## src/rtl/md_pkg.sv

```systemverilog
`default_nettype none
// +----------------------------------------------------------------------+
// | md_pkg                                                                |
// | Shared definitions for the multi-cycle multiply/divide sequencer:     |
// | ALU op codes, FSM state encoding and small op-decode helpers.         |
// | Revision: 1.0                                                         |
// +----------------------------------------------------------------------+
package md_pkg;

   // Default operand width; HI/LO are this wide and one iteration per bit.
   localparam int MD_WIDTH = 32;

   // 5-bit ALU op codes shared with the ALU decoder.
   localparam logic [4:0] OP_DIV   = 5'b10001;
   localparam logic [4:0] OP_DIVU  = 5'b10010;
   localparam logic [4:0] OP_MULT  = 5'b10011;
   localparam logic [4:0] OP_MULTU = 5'b10100;

   // Sequencer states, explicitly 2 bits wide.
   typedef enum logic [1:0] {
      IDLE = 2'd0,
      CALC = 2'd1,
      FIX  = 2'd2
   } md_state_e;

   // True for any op code this sequencer executes.
   function automatic logic is_md_op(input logic [4:0] op);
      return (op == OP_DIV) || (op == OP_DIVU) || (op == OP_MULT) || (op == OP_MULTU);
   endfunction

   // True for the signed variants (operands are two's complement).
   function automatic logic is_signed_op(input logic [4:0] op);
      return (op == OP_DIV) || (op == OP_MULT);
   endfunction

   // True for the divide variants.
   function automatic logic is_div_op(input logic [4:0] op);
      return (op == OP_DIV) || (op == OP_DIVU);
   endfunction

endpackage
`default_nettype wire

```

## src/rtl/md_iter_step.sv

```systemverilog
`default_nettype none
// +----------------------------------------------------------------------+
// | md_iter_step                                                          |
// | Combinational single iteration of the unsigned datapath:              |
// |  - multiply: shift-add, product pair shifts right one bit             |
// |  - divide:   restoring step, remainder/quotient pair shifts left      |
// | Revision: 1.0                                                         |
// +----------------------------------------------------------------------+
module md_iter_step
   import md_pkg::*;
#(
   parameter int WIDTH = MD_WIDTH
) (
   input  logic                 is_div,
   input  logic [2*WIDTH-1:0]   pair_in,
   input  logic [WIDTH-1:0]     operand,
   output logic [2*WIDTH-1:0]   pair_out
);

   logic [WIDTH:0]   mul_sum;
   logic [WIDTH:0]   rem_shift;
   logic             rem_ge;
   logic [WIDTH-1:0] rem_diff;

   // One iteration: multiplicand add into the upper half, or trial subtract of the divisor.
   always_comb begin
      // Multiply: upper half plus multiplicand when the current multiplier bit is set;
      // the carry becomes the new MSB after the right shift.
      mul_sum   = {1'b0, pair_in[2*WIDTH-1:WIDTH]} + (pair_in[0] ? {1'b0, operand} : {(WIDTH+1){1'b0}});
      // Divide: remainder shifted left with the next dividend bit pulled in.
      rem_shift = pair_in[2*WIDTH-1:WIDTH-1];
      rem_ge    = (rem_shift >= {1'b0, operand});
      // When the subtraction succeeds the true difference is below the divisor, so it fits WIDTH bits.
      rem_diff  = rem_shift[WIDTH-1:0] - operand;

      if (is_div) begin
         if (rem_ge) begin
            pair_out = {rem_diff, pair_in[WIDTH-2:0], 1'b1};
         end else begin
            pair_out = {pair_in[2*WIDTH-2:0], 1'b0};
         end
      end else begin
         pair_out = {mul_sum, pair_in[WIDTH-1:1]};
      end
   end

endmodule
`default_nettype wire

```

## src/rtl/muldiv_seq.sv

```systemverilog
`default_nettype none
// +----------------------------------------------------------------------+
// | muldiv_seq                                                            |
// | Multi-cycle MULT/MULTU/DIV/DIVU sequencer owning the HI/LO registers. |
// | Magnitudes are iterated WIDTH cycles, then signs are fixed up in one  |
// | extra cycle before HI/LO are written and done pulses.                 |
// | Revision: 1.0                                                         |
// +----------------------------------------------------------------------+
module muldiv_seq
   import md_pkg::*;
#(
   parameter int WIDTH = MD_WIDTH
) (
   input  logic             clk,
   input  logic             rst,
   input  logic             start,
   input  logic [4:0]       op,
   input  logic [WIDTH-1:0] a,
   input  logic [WIDTH-1:0] b,
   input  logic             flush,
   input  logic             wr_hi,
   input  logic             wr_lo,
   input  logic [WIDTH-1:0] wr_data,
   output logic             busy,
   output logic             done,
   output logic [WIDTH-1:0] hi,
   output logic [WIDTH-1:0] lo
);

   localparam int CNT_W = $clog2(WIDTH);

   md_state_e          state_q, state_d;
   logic [CNT_W-1:0]   cnt_q, cnt_d;
   logic [2*WIDTH-1:0] pair_q, pair_d;
   logic [WIDTH-1:0]   opnd_q, opnd_d;
   logic               is_div_q, is_div_d;
   logic               res_neg_q, res_neg_d;
   logic               rem_neg_q, rem_neg_d;
   logic [WIDTH-1:0]   hi_q, hi_d;
   logic [WIDTH-1:0]   lo_q, lo_d;
   logic               busy_q, busy_d;
   logic               done_q, done_d;

   logic               accept;
   logic               a_neg, b_neg;
   logic [WIDTH-1:0]   a_mag, b_mag;
   logic [2*WIDTH-1:0] pair_step;
   logic [2*WIDTH-1:0] prod_fix;
   logic [WIDTH-1:0]   quo_fix, rem_fix;

   md_iter_step #(
      .WIDTH    (WIDTH)
   ) u_step (
      .is_div   (is_div_q),
      .pair_in  (pair_q),
      .operand  (opnd_q),
      .pair_out (pair_step)
   );

   // Issue decode: operand magnitudes and whether this cycle's request is taken.
   always_comb begin
      accept = (state_q == IDLE) && start && !flush && is_md_op(op);
      a_neg  = is_signed_op(op) && a[WIDTH-1];
      b_neg  = is_signed_op(op) && b[WIDTH-1];
      // Magnitudes are unsigned, so |most-negative| is representable.
      a_mag  = a_neg ? -a : a;
      b_mag  = b_neg ? -b : b;
   end

   // Next-state logic.
   always_comb begin
      state_d = state_q;
      unique case (state_q)
         IDLE: begin
            if (accept) state_d = CALC;
         end
         CALC: begin
            if (flush)              state_d = IDLE;
            else if (cnt_q == '0)   state_d = FIX;
         end
         FIX: begin
            state_d = IDLE;
         end
         default: begin
            state_d = IDLE;
         end
      endcase
   end

   // Datapath and output next values: operand latch, iteration, sign fix-up, HI/LO writes.
   always_comb begin
      cnt_d     = cnt_q;
      pair_d    = pair_q;
      opnd_d    = opnd_q;
      is_div_d  = is_div_q;
      res_neg_d = res_neg_q;
      rem_neg_d = rem_neg_q;
      hi_d      = hi_q;
      lo_d      = lo_q;

      // Sign-corrected results, only consumed in FIX.
      prod_fix  = res_neg_q ? -pair_q : pair_q;
      quo_fix   = res_neg_q ? -pair_q[WIDTH-1:0] : pair_q[WIDTH-1:0];
      rem_fix   = rem_neg_q ? -pair_q[2*WIDTH-1:WIDTH] : pair_q[2*WIDTH-1:WIDTH];

      // MTHI/MTLO only land while idle; an op issued in the same cycle overwrites later.
      if (!busy_q && wr_hi) hi_d = wr_data;
      if (!busy_q && wr_lo) lo_d = wr_data;

      unique case (state_q)
         IDLE: begin
            if (accept) begin
               cnt_d     = CNT_W'(WIDTH - 1);
               is_div_d  = is_div_op(op);
               res_neg_d = a_neg ^ b_neg;
               rem_neg_d = a_neg;
               // Multiply keeps the multiplier in the low half; divide keeps the dividend there.
               if (is_div_op(op)) begin
                  pair_d = {{WIDTH{1'b0}}, a_mag};
                  opnd_d = b_mag;
               end else begin
                  pair_d = {{WIDTH{1'b0}}, b_mag};
                  opnd_d = a_mag;
               end
            end
         end
         CALC: begin
            pair_d = pair_step;
            cnt_d  = cnt_q - CNT_W'(1);
         end
         FIX: begin
            if (!flush) begin
               if (is_div_q) begin
                  hi_d = rem_fix;
                  lo_d = quo_fix;
               end else begin
                  hi_d = prod_fix[2*WIDTH-1:WIDTH];
                  lo_d = prod_fix[WIDTH-1:0];
               end
            end
         end
         default: begin
            cnt_d = cnt_q;
         end
      endcase

      busy_d = (state_d != IDLE);
      done_d = (state_q == FIX) && !flush;
   end

   // State register and all datapath flops; rst discards any in-flight op.
   always_ff @(posedge clk) begin
      if (rst) begin
         state_q   <= IDLE;
         cnt_q     <= '0;
         pair_q    <= '0;
         opnd_q    <= '0;
         is_div_q  <= 1'b0;
         res_neg_q <= 1'b0;
         rem_neg_q <= 1'b0;
         hi_q      <= '0;
         lo_q      <= '0;
         busy_q    <= 1'b0;
         done_q    <= 1'b0;
      end else begin
         state_q   <= state_d;
         cnt_q     <= cnt_d;
         pair_q    <= pair_d;
         opnd_q    <= opnd_d;
         is_div_q  <= is_div_d;
         res_neg_q <= res_neg_d;
         rem_neg_q <= rem_neg_d;
         hi_q      <= hi_d;
         lo_q      <= lo_d;
         busy_q    <= busy_d;
         done_q    <= done_d;
      end
   end

   assign busy = busy_q;
   assign done = done_q;
   assign hi   = hi_q;
   assign lo   = lo_q;

endmodule
`default_nettype wire

```

## config.mk

```make
export PLATFORM = ihp-sg13g2
export DESIGN_NAME = muldiv_seq
export DESIGN_NICKNAME = d
export VERILOG_FILES = /design/src/rtl/md_pkg.sv /design/src/rtl/md_iter_step.sv /design/src/rtl/muldiv_seq.sv
export SDC_FILE = /design/constraint.sdc
export NUM_CORES = 1
export LEC_CHECK = 0
export ABC_AREA = 1
export ABC_CLOCK_PERIOD_IN_PS = 6600
export BUFFER_PORTS_ARGS = -buffer_cell sg13g2_buf_2
export CAP_MARGIN = 30
export CORE_MARGIN = 20
export CORE_UTILIZATION = 55
export DETAILED_ROUTE_END_ITERATION = 6
export PLACE_DENSITY = 0.79
export SKIP_LAST_GASP = 1
export SYNTH_ARGS = -nofsm -noshare
export SYNTH_HDL_FRONTEND = slang
export SYNTH_HIERARCHICAL = 1
export SYNTH_SLANG_ARGS = --single-unit
```

## constraint.sdc

```tcl
create_clock -name clk -period 6.6 [get_ports clk]
set_clock_uncertainty 0.2 [all_clocks]
set_input_delay 0.99 -clock clk [delete_from_list [all_inputs] [get_ports clk]]
set_output_delay 0.99 -clock clk [all_outputs]
set_load 0.01 [all_outputs]
```

; Word level (Yosys, flattened, before mapping)
; Cells that the tools add are included.
[word_totals]
regBits = 172
inputBits = 107
out_inout_bits = 66
wordCells = 74
[op_classes]
n_addsub = 8
n_lt_le_gt_ge = 1
eq_ne = 7
muxes = 26
n_bitwise = 1
reduce_logical = 20
[ops]
columns = cell, count
row1 = $mux 32, 15
row2 = $mux 64, 4
row3 = $neg 32->32, 4
row4 = $pmux 64 s2, 1
row5 = $neg 64->64, 1
row6 = $add 32x33->33, 1
row7 = $ge 33x32->1, 1
row8 = $sub 32x32->32, 1
row9 = $eq 5x5->1 const B, 4
row10 = $pmux 5 s2, 1
row11 = $logic_and 1x1->1, 8
row12 = $mux 2, 3
row13 = $logic_not 5->1, 1
row14 = $mux 5, 1
row15 = $sub 5x1->5 const B, 1
row16 = $logic_or 1x1->1, 4
row17 = $pmux 2 s2, 1
row18 = $reduce_and 2->1, 2
row19 = $reduce_bool 2->1, 2
row20 = $eq 2x1->1 const B, 1
row21 = $eq 2x2->1 const B, 1
row22 = $logic_not 1->1, 2
row23 = $logic_not 2->1, 1
row24 = $ne 2x2->1 const B, 1
row25 = $xor 1x1->1, 1

; Depth between registers and ports, before layout
; Gate-level depths: netlist of run 1.
[depth]
depth_word = 8
depth_mapped = 43
ltp_nobuf = 42

; Hierarchy
; The synthesis of run 1 kept the hierarchy.
[by_module_without_submodules]
columns = module, n_inst, cells_each, area_per_inst_um2, seq_area_each_um2
row1 = muldiv_seq, 1, 1487, 20065.7, 8426.1
row2 = md_iter_step, 1, 793, 7047.1, 0.0

; Worst setup path before layout of run 1
; No wires, ideal clock.
[synth_path]
kind = reg2reg
start = register pair_q[0]
end = register pair_q[62]
setup_ps = 124
arrival_time_ps = 2638
required_ps = 6276
setup_slack_ps = 3639
stages_incl_launch_ff = 39
path_buffers = 1
synth_period_minus_slack_ps = 2961
cell_sequence = dfrbpq_1 buf_16 inv_8 nor3_2 a21oi_2 a21oi_2 nand2_2 nand2_2 nand3_1 nand2_2 nand3_1 nand2_2 nand2_2 nand2_2 nand3_1 nand2_2 nand2_2 nand2_2 [... 3 more ...] nand2_2 nand3_1 nand2_2 nand3_1 nand2_2 nand3_1 nand2_2 nand3_1 nand2_2 nand3_1 nand2_2 nand3_1 nand2_1 nand2b_2 nand3_1 nand2_1 a22oi_1 nor2_1
[synth_between]
elab_chain_len = 4
[synth_lines]
columns = element, line
row1 = start: declaration, muldiv_seq.sv:34  ; logic [2*WIDTH-1:0] pair_q, pair_d;
row2 = start signal: assignment, muldiv_seq.sv:168  ; pair_q <= pair_d;
row3 = $mux 32, md_iter_step.sv:29  ; mul_sum = {1'b0, pair_in[2*WIDTH-1:WIDTH]} + (pair_in[0] ? {1'b0, operand} : {(WIDTH+1){1'b0}});
row4 = $add 32x33->33, md_iter_step.sv:29
row5 = $mux 64, md_iter_step.sv:36  ; if (is_div) begin
row6 = net pair_step[62], muldiv_seq.sv:47  ; logic [2*WIDTH-1:0] pair_step;
row7 = $pmux 64 s2, muldiv_seq.sv:110  ; unique case (state_q)
; The timed path passes the listed nets, and every way through them passes these cells.
; A chain may end at the register's enable or synchronous reset.

; Worst setup path after layout of run 1
[layout_path]
start = register pair_q[32]
end = register pair_q[45]
[layout_between]
elab_chain_len = 4
elab_cells_between_ends = 6
cone_classes = add/sub: 2 / order compare: 1 / mux: 3
[layout_lines]
columns = element, line
row1 = $sub 32x32->32 / $ge 33x32->1 (equally long branches), "md_iter_step.sv:34, md_iter_step.sv:32"
row2 = $mux 64, md_iter_step.sv:37  ; if (rem_ge) begin
row3 = $mux 64 *, md_iter_step.sv:36
row4 = net pair_step[45], muldiv_seq.sv:47
row5 = $pmux 64 s2 *, muldiv_seq.sv:110
; The timed path passes the listed nets; every way through them passes the cells marked *.

==> results.md, run 1 <==
Route:
- The via count is 17.2k.
- The first TritonRoute pass finished after 5 iterations.
- After detailed routing, the Metal4 layer carries 6520 um of wire.
- After detailed routing, the number of vias per cell comes to 6.29.
- For this block, the routed nets add up to 72300 um of wire.
- The routed length on Metal3 is 33500 um.
- Dividing the detail-routed wire length by the instance count gives 26.5 um.
- The number of violations reported at the end of detailed-routing iteration 0 is 1359.
- The detailed-route DRC error count is 0.
- The number of routed nets with antenna violations is 0.
- The detailed-routing wirelength on Metal2 is 32200 um.
- The detailed router used layers up to and including Metal5.

Yosys:
- The total standard cell area after synthesis is 0.0271 mm2.
- Synthesis inferred 172 register bits.
- The warning count from the yosys run is 4.
- Each instance of the synthesized netlist takes up on average 11.9 um2.
- The share of the yosys chip area belonging to registers is 31.1%.
- Counting distinct cell types in the post-synthesis netlist gives 37.
- In the synthesized netlist, the number of instances is 2280.
- The main flop type after synthesis is dfrbpq_1.

Die:
- The height of the die is 262 um.
- The starting density of the core is 55.8%.
- The count of inserted tapcells is 0.
- The region available for standard cell placement spans 0.0486 mm2.
- The die extent in x is 262 um.
- The count of pins on the block boundary is 173.
- The number of placement rows is 58.
- The die area is 0.0687 mm2.

Timing:
- Setup repair after global routing left no endpoint under its margin.
- The max-fanout violation count came to 1.
- The worst setup slack after layout is 2660 ps.
- The count of final setup violators is 0.
- The actual transition at the worst max-transition pin is 310 ps.
- The setup TNS is 0 ps.
- After layout, the worst path uses 59.6% of the clock period.
- The number of endpoints with negative hold slack in the final report was 0.
- The clock period minus final worst setup slack is 3940 ps.
- The fmax is 0.254 GHz.
- The worst-case headroom to the max-slew limit is 87.6%.
- The final max-slew violation count is 0.

Global route:
- The initial antenna violation count is 0.
- The number of global-route vias before repair came to 16.2k.
- The first global-routing pass estimated 109000 um of wire.
- The largest net degree at the start of global routing is 17.
- Global routing finished with a remaining overflow of 0.
- The total routing usage reported by global routing is 13.5%.

Final layout:
- The register cell area after layout is 0.00843 mm2.
- The multi-input combinational cells in the finished layout cover a total of 0.0160 mm2.
- The final standard cell utilization of the core is 64.8%.
- The final non-filler cell total is 2733.
- The repair_antennas step left the layout with diodes totalling 0.
- From synthesis to final layout, the design area changed by 16.2%.
- The layout cell share with drive strength beyond 1 is 11.3%.
- The layout filler cell count is 2690.
- The final layout net count is 2830.

Setup path:
- For the worst setup path, the data required time is 6640 ps.
- The worst setup path is captured at a flop.
- The data arrival time at the worst-slack endpoint is 3980 ps.
- Among all stages on the critical path, the largest delay is contributed by dfrbpq_1.
- The most common cell type on the critical path is nand2_2.
- Of all nets on the critical path, the largest fanout is 8.
- In this design, the stage delay of the slowest critical-path cell is 270 ps.
- The worst setup path is launched from a flop.
- The worst setup path is of the reg -> reg kind.

Clocking:
- For the worst-skew pair, the clock arrives at the later sink with an insertion delay of 390 ps.
- Clock tree synthesis inserted a total of 49 buffers.
- The maximum clock insertion buffer count is 3.
- After clock tree synthesis, the flow added hold-fix buffers numbering 0.
- The number of gates resized after CTS was 0.
- The post-CTS repair timing setup buffer count is 0.
- The CTS tree is done.
- The clock root buffer master is buf_8.
- The tree built by TritonCTS fans out to 172 sinks.
- In this run the number of H-tree levels came out at 5.
- After clock tree synthesis, the clock-pin slew on the worst setup and hold paths is 30 ps.

Placed design:
- The estimated wirelength of the detail-placed design is 59900 um.
- The setup slack after placement is 2760 ps.
- The congestion estimate from routability-driven global placement came to 0.627.
- The count of buffers from port buffering is 172.
- Counting tap cells, the placed design contains a total of 2672 instances.

Run status:
- The run finished, with violations left.
- The checks that failed: max-fanout violations.

Run:
- The tool flagged a number of max-cap violations equal to 0.

Power and ir drop:
- The areal power density over the cells is 91.1 mW/mm2.
- The leakage dissipation is 1210 nW.
- The worst vdd rail ir drop is 0.00239 V.

Worst hold path:
- The min-delay analysis places its worst path in the category reg -> reg.
area by class of cell:
type                            instances  share of cell area (%)
Multi-Input combinational cell       1733                    50.9
Inverter                              248                    4.39
Timing Repair Buffer                  347                    8.99
Tie cell                              172                    3.96
Clock inverter                         12                   0.207
Sequential cell                       172                    26.8
Clock buffer                           49                    4.78
registers in the layout, indices dropped and copies added (netlist names):
name,count
opnd_q,32
lo,32
state_q,2
res_neg_q,1
hi,32
done,1
cnt_q,5
rem_neg_q,1
busy,1
is_div_q,1
pair_q,64
path summary, 6_finish.rpt:
kind / endpoint / depth (start not counted) / start / slack [ps]
max: pair_q[45] / 45 / pair_q[32] / 2660
min: state_q[1] / 1 / cnt_q[4] / 70
max reg2reg: pair_q[45] / 45 / pair_q[32] / 2660
min reg2reg: state_q[1] / 1 / cnt_q[4] / 70
synth_stat cells, types with 2 or more instances:
cell      instances  share of area (%)
nand3_1         110                3.7
or2_1             2              0.067
nand2_1         320                8.6
nand2_2          53                2.1
nor2_1          230                6.2
nand3b_1         21               0.98
and3_1            5               0.23
xor2_1           24                1.3
a21oi_1         310                 10
a221oi_1         21                1.1
buf_8            16                1.4
a22oi_1          92                3.7
nor3_1           80                2.7
nor2b_1          42                1.4
a21o_1            8               0.37
a21oi_2           7               0.37
inv_1           240                4.8
nor3_2            8               0.48
inv_2             5               0.13
and2_1            4               0.13
nor2b_2           4               0.19
nand4_1          13               0.52
dfrbpq_1        172                 31
buf_1           102                2.7
inv_4             2              0.080
buf_4             5               0.27
xnor2_1          95                5.1
o21ai_1         185                6.2
nand2b_2          2               0.11
nor2_2            6               0.24
nand2b_1         84                2.8
nor4_1            7               0.28
layer usage:
metal   up-vias  global-route usage, %
Metal5        -                      0
Metal1     8454                      -
Metal4        5                   1.31
Metal2     7815                   31.5
Metal3      908                   22.3
power by group:
| group | switching [W] | total [W] | internal, W |
|---|---|---|---|
| clock | 0.000369 | 0.00110 | 0.000725 |
| sequential | 0.0000157 | 0.00146 | 0.00145 |
| combinational | 0.000203 | 0.000311 | 0.000107 |
| total | 0.000588 | 0.00287 | 0.00228 |
logic make-up (layout without fill, tap and decap cells):
kind of cell	after synthesis	in the layout	share of synthesized area, %
simple gates	991	991	30.7
compound gates	623	623	22.1
other cells	1	172	0.0268
flops	172	172	31.1
buf+inv	374	656	9.74
xor+xnor	119	119	6.37
critical path: cells and delay by family (launching register included):
| family | cells | cell delay [ps] |
|---|---|---|
| AO/OA/AOI/OAI | 4 | 320 |
| flip-flops | 1 | 270 |
| AND/OR/NAND/NOR | 36 | 2270 |
| buffers and inverters | 5 | 720 |
cell usage in the layout (no fill, tap or decap), drive strengths merged:
master / instances
or2: 2
nor2b: 46
and3: 5
and2: 4
inv: 260
xor2: 24
buf: 396
a21oi: 317
nand4: 13
xnor2: 95
a21o: 8
nand3: 110
a22oi: 92
nor4: 7
nor3: 88
o21ai: 185
a221oi: 21
nand2: 373
dfrbpq: 172
nand3b: 21
nor2: 236
tiehi: 172
nand2b: 86
metrics by stage:
step                hold WS (ps)  total power (W)  area, um2
global placement            55.5          0.00177      29900
finish                      70.6          0.00287      31500
global route                87.1          0.00295      31500
detailed placement          65.8          0.00178      29900
floorplan                   49.2          0.00168      28400
CTS                         73.0          0.00286      31500
(Power assumes the default switching activity.)
==> inputs of run 2 (changes only) <==
--- a/config.mk
+++ b/config.mk
@@ -5,14 +5,14 @@
 export SDC_FILE = /design/constraint.sdc
 export NUM_CORES = 1
 export LEC_CHECK = 0
-export ABC_AREA = 1
-export ABC_CLOCK_PERIOD_IN_PS = 6600
+export ABC_AREA = 0
+export ABC_CLOCK_PERIOD_IN_PS = 3330
 export BUFFER_PORTS_ARGS = -buffer_cell sg13g2_buf_2
 export CAP_MARGIN = 30
 export CORE_MARGIN = 20
 export CORE_UTILIZATION = 55
 export DETAILED_ROUTE_END_ITERATION = 6
-export PLACE_DENSITY = 0.79
+export PLACE_DENSITY = 0.81
 export SKIP_LAST_GASP = 1
 export SYNTH_ARGS = -nofsm -noshare
 export SYNTH_HDL_FRONTEND = slang
==> constraint.sdc (replaced) <==
create_clock -name clk -period 3.33 [get_ports clk]
set_clock_uncertainty 0.2 [all_clocks]
set_input_delay 0.4995 -clock clk [delete_from_list [all_inputs] [get_ports clk]]
set_output_delay 0.4995 -clock clk [all_outputs]
set_load 0.01 [all_outputs]
==> results.md, run 2 <==
Run status:
- The run finished, with violations left.
- The checks that failed: max-fanout violations.

Clocking:
- Clock-pin slew was measured on the worst setup and hold paths at 30 ps.
- The clock sink total is 172.
- The later-pin clock latency in the skew report is 380 ps.
- The number of levels in the clock H-tree is 5.
- TritonCTS created 49 clock buffers.
- In this run the deepest clock path goes through 3 buffers.
- The clock root buffer master is buf_8.
- The CTS tree is done.

Die:
- The floorplan has 60 rows.
- The count of inserted tapcells is 0.
- From left edge to right edge, the die measures 271 um.
- The core region area is 0.0524 mm2.
- The count of pins on the block boundary is 173.
- The die area is 0.0737 mm2.
- The height of the die is 271 um.
- Once the floorplan was initialized, standard cells occupied 56.3% of the core.

Timing:
- The worst setup slack after layout is 145 ps.
- The number of endpoints with negative hold slack in the final report came to 0.
- For the pin with the worst max-slew slack, the measured transition is 541 ps.
- Setup violations remaining at the end of the flow were counted as 0.
- Counting I/O delays and the setup requirement, the final critical path takes 3180 ps.
- The max-fanout violation count came to 1.
- The final max-slew violation count is 0.
- The fmax is 0.314 GHz.
- The worst hold slack after final layout is 73.3 ps.
- The final critical-path share of the clock period is 95.6%.
- The worst-case headroom to the max-slew limit is 78.4%.

Route:
- The number of routed nets with antenna violations is 0.
- The average detailed-routed wire length per instance is 29.4 um.
- The average via count per standard cell is 6.79.
- The pre-antenna-repair detailed-routing pass consisted of 7 iterations.
- The routed length on Metal3 is 34800 um.
- After detailed routing, the Metal4 layer carries 7150 um of wire.
- The detailed-routing wirelength on Metal2 is 37500 um.
- The number of violations reported at the end of detailed-routing iteration 0 is 1655.
- The routed layout has 18.4k vias.
- The wire length reported by the detailed router is 79500 um.
- After detailed routing, the number of remaining DRC violations is 0.

Global route:
- The total congestion overflow is 0.
- The first global-routing pass estimated 118000 um of wire.
- The largest net degree at the start of global routing is 17.
- The number of global-route vias before repair is 16.8k.
- Global routing consumed, over all layers together, 13.6% of the routing resources.
- The initial antenna violation count is 0.

Setup path:
- The type of the worst setup path is reg -> reg.
- The startpoint type of the worst setup path is a flop.
- The worst path required time is 3390 ps.
- The largest driver fanout on the critical path is 6.
- At the worst endpoint, the arrival time is 3240 ps.
- The slack of the worst reg-to-reg path is 150 ps.
- The worst reg2reg path depth is 22.
- In this run the critical register-to-register path is captured at pair_q[63].
- The kind of end point of the critical path is a flop.
- The reg-to-reg startpoint is opnd_q[8].

Power and ir drop:
- In this run, the clock network consumes 37.9% of the power.
- The proportion of power drawn by combinational gates is 11.5%.
- The areal power density over the cells is 170 mW/mm2.
- The share of total power dissipated in sequential elements is 50.6%.
- The cell-internal power is 0.00457 W.
- The worst vdd rail ir drop is 0.00413 V.
- Total power for the finished layout comes to 0.00574 W.
- Net switching is 20.3% of the power.
- The analysis attributes to cell leakage a power of 1350 nW.
- Summed over all nets, the switching power comes to 0.00117 W.

Final layout:
- The layout has 2698 filler cells.
- The register with the most flip-flops in the layout has 64 of them.
- The final layout net count is 2805.
- Relative to the synthesized area, the layout overhead comes to 14.6%.
- The layout cell share with drive strength beyond 1 is 10.5%.
- The number of diodes is 0.
- The commonest non-fill, non-tap cell in the layout is nand2_1.
- The register cell area after layout is 0.00844 mm2.
- The area of all placed cells without fillers is 0.0338 mm2.
- The register name with the most flops is pair_q.
- The final non-filler cell total is 2708.
- Summing all multi-input logic gate instances after layout gives 0.0186 mm2.
- In the layout the commonest cells are nand2_1 (259), o21ai_1 (233), buf_1 (232), nor2_1 (210), a21oi_1 (189).

Yosys:
- Summing every instance area after synthesis gives 0.0295 mm2.
- In the post-synthesis netlist, the cell with the most instances is nand2_1.
- The share of the yosys chip area belonging to registers is 28.6%.
- Counting distinct cell types in the post-synthesis netlist gives 38.
- After synthesis, the cell types taking the most area are dfrbpq_1 (29%), xnor2_1 (8.7%), o21ai_1 (7.2%), nand2_1 (6.4%), a21oi_1 (5.9%).
- In the synthesized netlist the dominant register cell turns out to be dfrbpq_1.
- Yosys printed 4 warnings.
- The area share of the largest cell type after synthesis is 28.6%.
- The leading area contributor after synthesis is dfrbpq_1.
- The post-synthesis area per instance is 13.0 um2.
- The synthesized design contains 172 register bits.
- Counting every instance in the synthesized netlist gives 2269.
- In the synthesized netlist, the cells that appear most often are nand2_1 (260), o21ai_1 (233), nor2_1 (211), a21oi_1 (191), xnor2_1 (176).

Placed design:
- Counting tap cells, the placed design contains a total of 2629 instances.
- After detailed placement, the total cell area comes to 0.0320 mm2.
- Summed over all nets, the half-perimeter wirelength after detailed placement is 64100 um.
- Prior to clock tree synthesis, the placed netlist has a worst setup slack of -23.8 ps.
- The count of buffers from port buffering is 172.
- The placer's final routability congestion estimate is 0.560.

Worst hold path:
- The number of cells on the worst hold path is 2.
- In this run the most critical hold path is launched from flush.
- The path with the worst hold slack has its endpoint at state_q[1].
- In this run the worst hold path is classified as in -> reg.

Run:
- Max-cap violations in this run came to 0.
[run 2: worst max-delay path by stage]
stage                     startpoint          to  slack [ps]
after global placement     opnd_q[0]  pair_q[40]         120
after CTS                  opnd_q[0]  pair_q[40]          40
after detailed placement   opnd_q[0]  pair_q[40]         -20
after global routing      pair_q[37]  pair_q[61]         -30
after floorplan            pair_q[0]  pair_q[61]         530
final                      opnd_q[8]  pair_q[63]         150
[run 2: critical path, cell delays in order, from the launching register on]
cell and delay [ps]:
dfrbpq_1 240, buf_2 150, o21ai_1 90, and3_1 120, nor3_1 90, nor4_1 80
a221oi_1 300, nor2b_2 100, nor3_1 170, nor4_2 90, a221oi_1 180, buf_2 130
a21oi_1 50, nor3_2 160, a22oi_1 130, a22oi_1 120, buf_1 140, o21ai_1 120
buf_1 90, a221oi_1 130, a21oi_1 60, a22oi_1 90, nor2_1 50
[run 2: layer usage]
layer / track usage, % / share of wire [%]
Metal3: 21.1 / 44
Metal5: 0 / 0.15
Metal2: 34.1 / 47
Metal4: 0.688 / 9.0
[run 2: cell families (layout without fill, tap and decap cells)]
| kind of cell | after synthesis | after routing | share of synthesized area (%) |
|---|---|---|---|
| simple gates | 874 | 874 | 25.6 |
| mux | 83 | 83 | 5.11 |
| compound gates | 605 | 605 | 20.5 |
| other cells | 1 | 172 | 0.0246 |
| flops | 172 | 172 | 28.6 |
| buf+inv | 293 | 561 | 8.31 |
| xor+xnor | 241 | 241 | 11.9 |
[run 2: final cells by class]
type / instances / area share [%]
Multi-Input combinational cell: 1803 / 55.2
Sequential cell: 172 / 25.0
Timing Repair Buffer: 423 / 10.2
Clock buffer: 49 / 4.45
Tie cell: 172 / 3.69
Inverter: 77 / 1.29
Clock inverter: 12 / 0.193
[run 2: what timing repair did]
| action | 4_1_cts | 5_1_grt |
|---|---|---|
| pin swaps | 1 | 14 |
| endpoints found under the setup margin | 1 | 32 |
| setup buffers | 1 | 17 |
| endpoints found under the hold margin | 0 | 0 |
| gates resized for setup | 0 | 21 |
| hold buffers | 0 | 0 |
[run 2: metrics by stage]
stage	utilization (%)	setup TNS, ps
floorplan	-	0
global placement	61.1	0
detailed placement	61.1	-23.8
CTS	64.1	0
finish	64.5	0
global route	64.5	-70.0
[run 2: power by group through the flow]
stage	Clock (W)	Sequential, W	Combinational [W]
after detailed placement	0	0.00293	0.000621
final	0.00218	0.00290	0.000658
after global routing	0.00226	0.00290	0.000709
after global placement	0	0.00292	0.000604
after CTS	0.00217	0.00290	0.000628
after floorplan	0	0.00292	0.000421
==> inputs of run 3 (changes only) <==
--- a/config.mk
+++ b/config.mk
@@ -13,6 +13,7 @@
 export CORE_UTILIZATION = 55
 export DETAILED_ROUTE_END_ITERATION = 6
 export PLACE_DENSITY = 0.81
+export RECOVER_POWER = 50
 export SKIP_LAST_GASP = 1
 export SYNTH_ARGS = -nofsm -noshare
 export SYNTH_HDL_FRONTEND = slang
==> results.md, run 3 (synthesis gave the netlist of run 2 again) <==
Global route:
- Entering global routing, the biggest net connects 17 pins.
- The global-route wire length before repair is 118000 um.
- Across every metal layer, demand over resource in global routing totals 13.6%.
- Metal2 is the most crowded layer.
- In the global route stage, Metal4 resource usage came out at 0.688%.
- The global-route track usage on Metal2 is 34.1%.
- The Metal3 global-route usage is 21.1%.
- Global routing finished with a remaining overflow of 0.
- The initial antenna violation count is 0.
- The number of global-route vias before repair is 16.8k.

Clocking:
- CTS built an H-tree with a depth of 5.
- The total CTS buffers is 49.
- The clock edge transition at the registers on the reported setup and hold paths is 30 ps.
- Clock latency on the worst-skew pair, taken at its later pin, is 380 ps.
- TritonCTS built the clock tree.
- CTS saw 172 sinks.
- The number of buffers inserted for hold repair after clock tree synthesis is 0.
- The clock root buffer master is buf_8.
- The clock passes through at most 3 buffers.

Run status:
- The run finished, with violations left.
- The final reports fail on max-fanout violations.

Final layout:
- Leaving out fill and tap cells, the most frequent cell in the layout is buf_1.
- The final layout net count is 2805.
- Of the cells placed in the final design, the portion with a size suffix greater than 1 is 7.87%.
- The repair_antennas step left the layout with diodes totalling 0.
- The finished cells cover 0.0336 mm2.
- The area growth from synthesis to layout is 14.1%.
- The top cell types in the final layout, fill and taps aside, are buf_1 (300), nand2_1 (259), o21ai_1 (233), nor2_1 (211), a21oi_1 (189).
- The number of flip-flops under the largest register name is 64.
- The final standard cell utilization of the core is 64.2%.
- The register name with the most flops is pair_q.

Route:
- The number of routed nets with antenna violations is 0.
- The via count is 18.4k.
- The average detailed-routed wire length per instance is 29.4 um.
- After the first detailed-routing iteration, the DRC count stood at 1689.
- In the routed design, unresolved DRC markers number 0.
- In the routed layout, each cell is associated on average with a via count of 6.80.
- The first TritonRoute pass finished after 5 iterations.
- The routed design has 79500 um of wire.

Setup path:
- Of all nets on the critical path, the largest fanout is 7.
- Data on the critical path arrives at its endpoint at 3240 ps.
- The startpoint type of the worst setup path is a flop.
- At the worst endpoint, the required time is 3380 ps.
- The setup path with the least slack is of type reg -> reg.
- The worst setup path is captured at a flop.

Die:
- After floorplanning, the core was divided into 60 placement rows.
- The core region is 0.0524 mm2.
- Measured along the x axis, the die boundary spans 271 um.
- For this design the top-level I/O count stands at 173.
- The die is 271 um tall.
- For this configuration, the core starts out at a cell density of 56.3%.
- The die covers 0.0737 mm2.
- The count of inserted tapcells is 0.

Timing:
- The number of endpoints with negative hold slack in the final report is 0.
- After routing, the total negative slack on setup checks comes to 0 ps.
- The worst-case headroom to the max-slew limit is 78.2%.
- The actual transition at the worst max-transition pin is 546 ps.
- The final critical-path share of the clock period is 95.8%.
- The final max-slew violation count is 0.
- The worst path needs 3190 ps of the cycle, external delays included.
- The fmax is 0.314 GHz.
- Setup violations remaining at the end of the flow were counted as 0.
- The max-fanout violation count is 1.
- The worst hold slack after final layout is 73.3 ps.

Power and ir drop:
- Dividing total power by cell area gives a power density of 170 mW/mm2.
- Across the VDD grid, the largest voltage drop is 0.00411 V.
- In this run the static leakage power is 1350 nW.
- The design draws 0.00573 W.

Placed design:
- Routability-driven placement finished with a final weighted congestion of 0.560.
- The total placed instance area is 0.0320 mm2.
- The estimated wirelength of the detail-placed design is 64100 um.
- The count of buffers from port buffering is 172.

Run:
- The max-cap violation count is 0.

Worst hold path:
- In this run the worst hold path is classified as in -> reg.
[run 3: cell types whose count changed in the layout (fill, tap and decap cells not counted)]
cell	delta
nor3_2	-1
nor3_1	+1
nor4_1	+1
nor2_2	-1
nor2_1	+1
nor4_2	-1
buf_2	-68
buf_1	+68
[run 3: worst paths after layout]
check / start / to / slack [ps] / depth (start not counted)
setup / recovery: pair_q[0] / pair_q[57] / 140 / 20
hold / removal: flush / state_q[1] / 70 / 2
setup reg to reg: pair_q[0] / pair_q[57] / 140 / 20
hold reg to reg: cnt_q[4] / state_q[1] / 110 / 1
[run 3: metal layers]
metal   part of all wire, %  wire length [um]  vias to the layer above
Metal1                    -                 -                     8654
Metal2                   47             37600                     8573
Metal3                   44             35000                     1169
Metal4                  8.6              6870                       12
Metal5                0.075                60                        -
[run 3: through the flow]
| step | worst slack (ps) | instances |
|---|---|---|
| 2_1_floorplan | 526 | 2440 |
| 3_3_place_gp | 119 | 2629 |
| 3_5_place_dp | -23.8 | 2629 |
| 4_1_cts | 42.5 | 2691 |
| 5_1_grt | -28.4 | 2708 |
| 6_report | 141 | 2708 |
[run 3: power breakdown]
group          total [W]  internal (W)  switching, W
logic           0.000650      0.000257      0.000393
registers        0.00290       0.00287     0.0000340
clock network    0.00218       0.00144      0.000741
[run 3: repair_timing]
item                                   CTS  global route
pin swaps                                1            14
setup endpoints to repair                1            32
endpoints found under the hold margin    0             0
gates cloned                             0             0
resized for setup                        0            21
setup buffers                            1            17
[run 3: final cells by class]
cell class	count	area, um2
timing repair buffer	423	3330
fill	2744	18700
sequential	172	8440
tie	172	1250
inverter	77	435
clock inverter	12	65.3
clock buffer	49	1500
multi-input combinational	1803	18600
[run 3: worst max-delay path, stage by stage (launching register included)]
cell and delay (ps):
dfrbpq_2 240, buf_1 160, a21oi_1 100, nor3_1 210
nand2b_1 140, or4_1 260, a21oi_2 120, nor3_1 60
o21ai_1 200, nand3b_1 200, o21ai_1 190, buf_1 130
nor2b_1 50, nor3_1 140, o21ai_1 130, a21oi_1 120
a21oi_1 80, xnor2_1 120, o21ai_1 100, a22oi_1 80
nor2_1 60
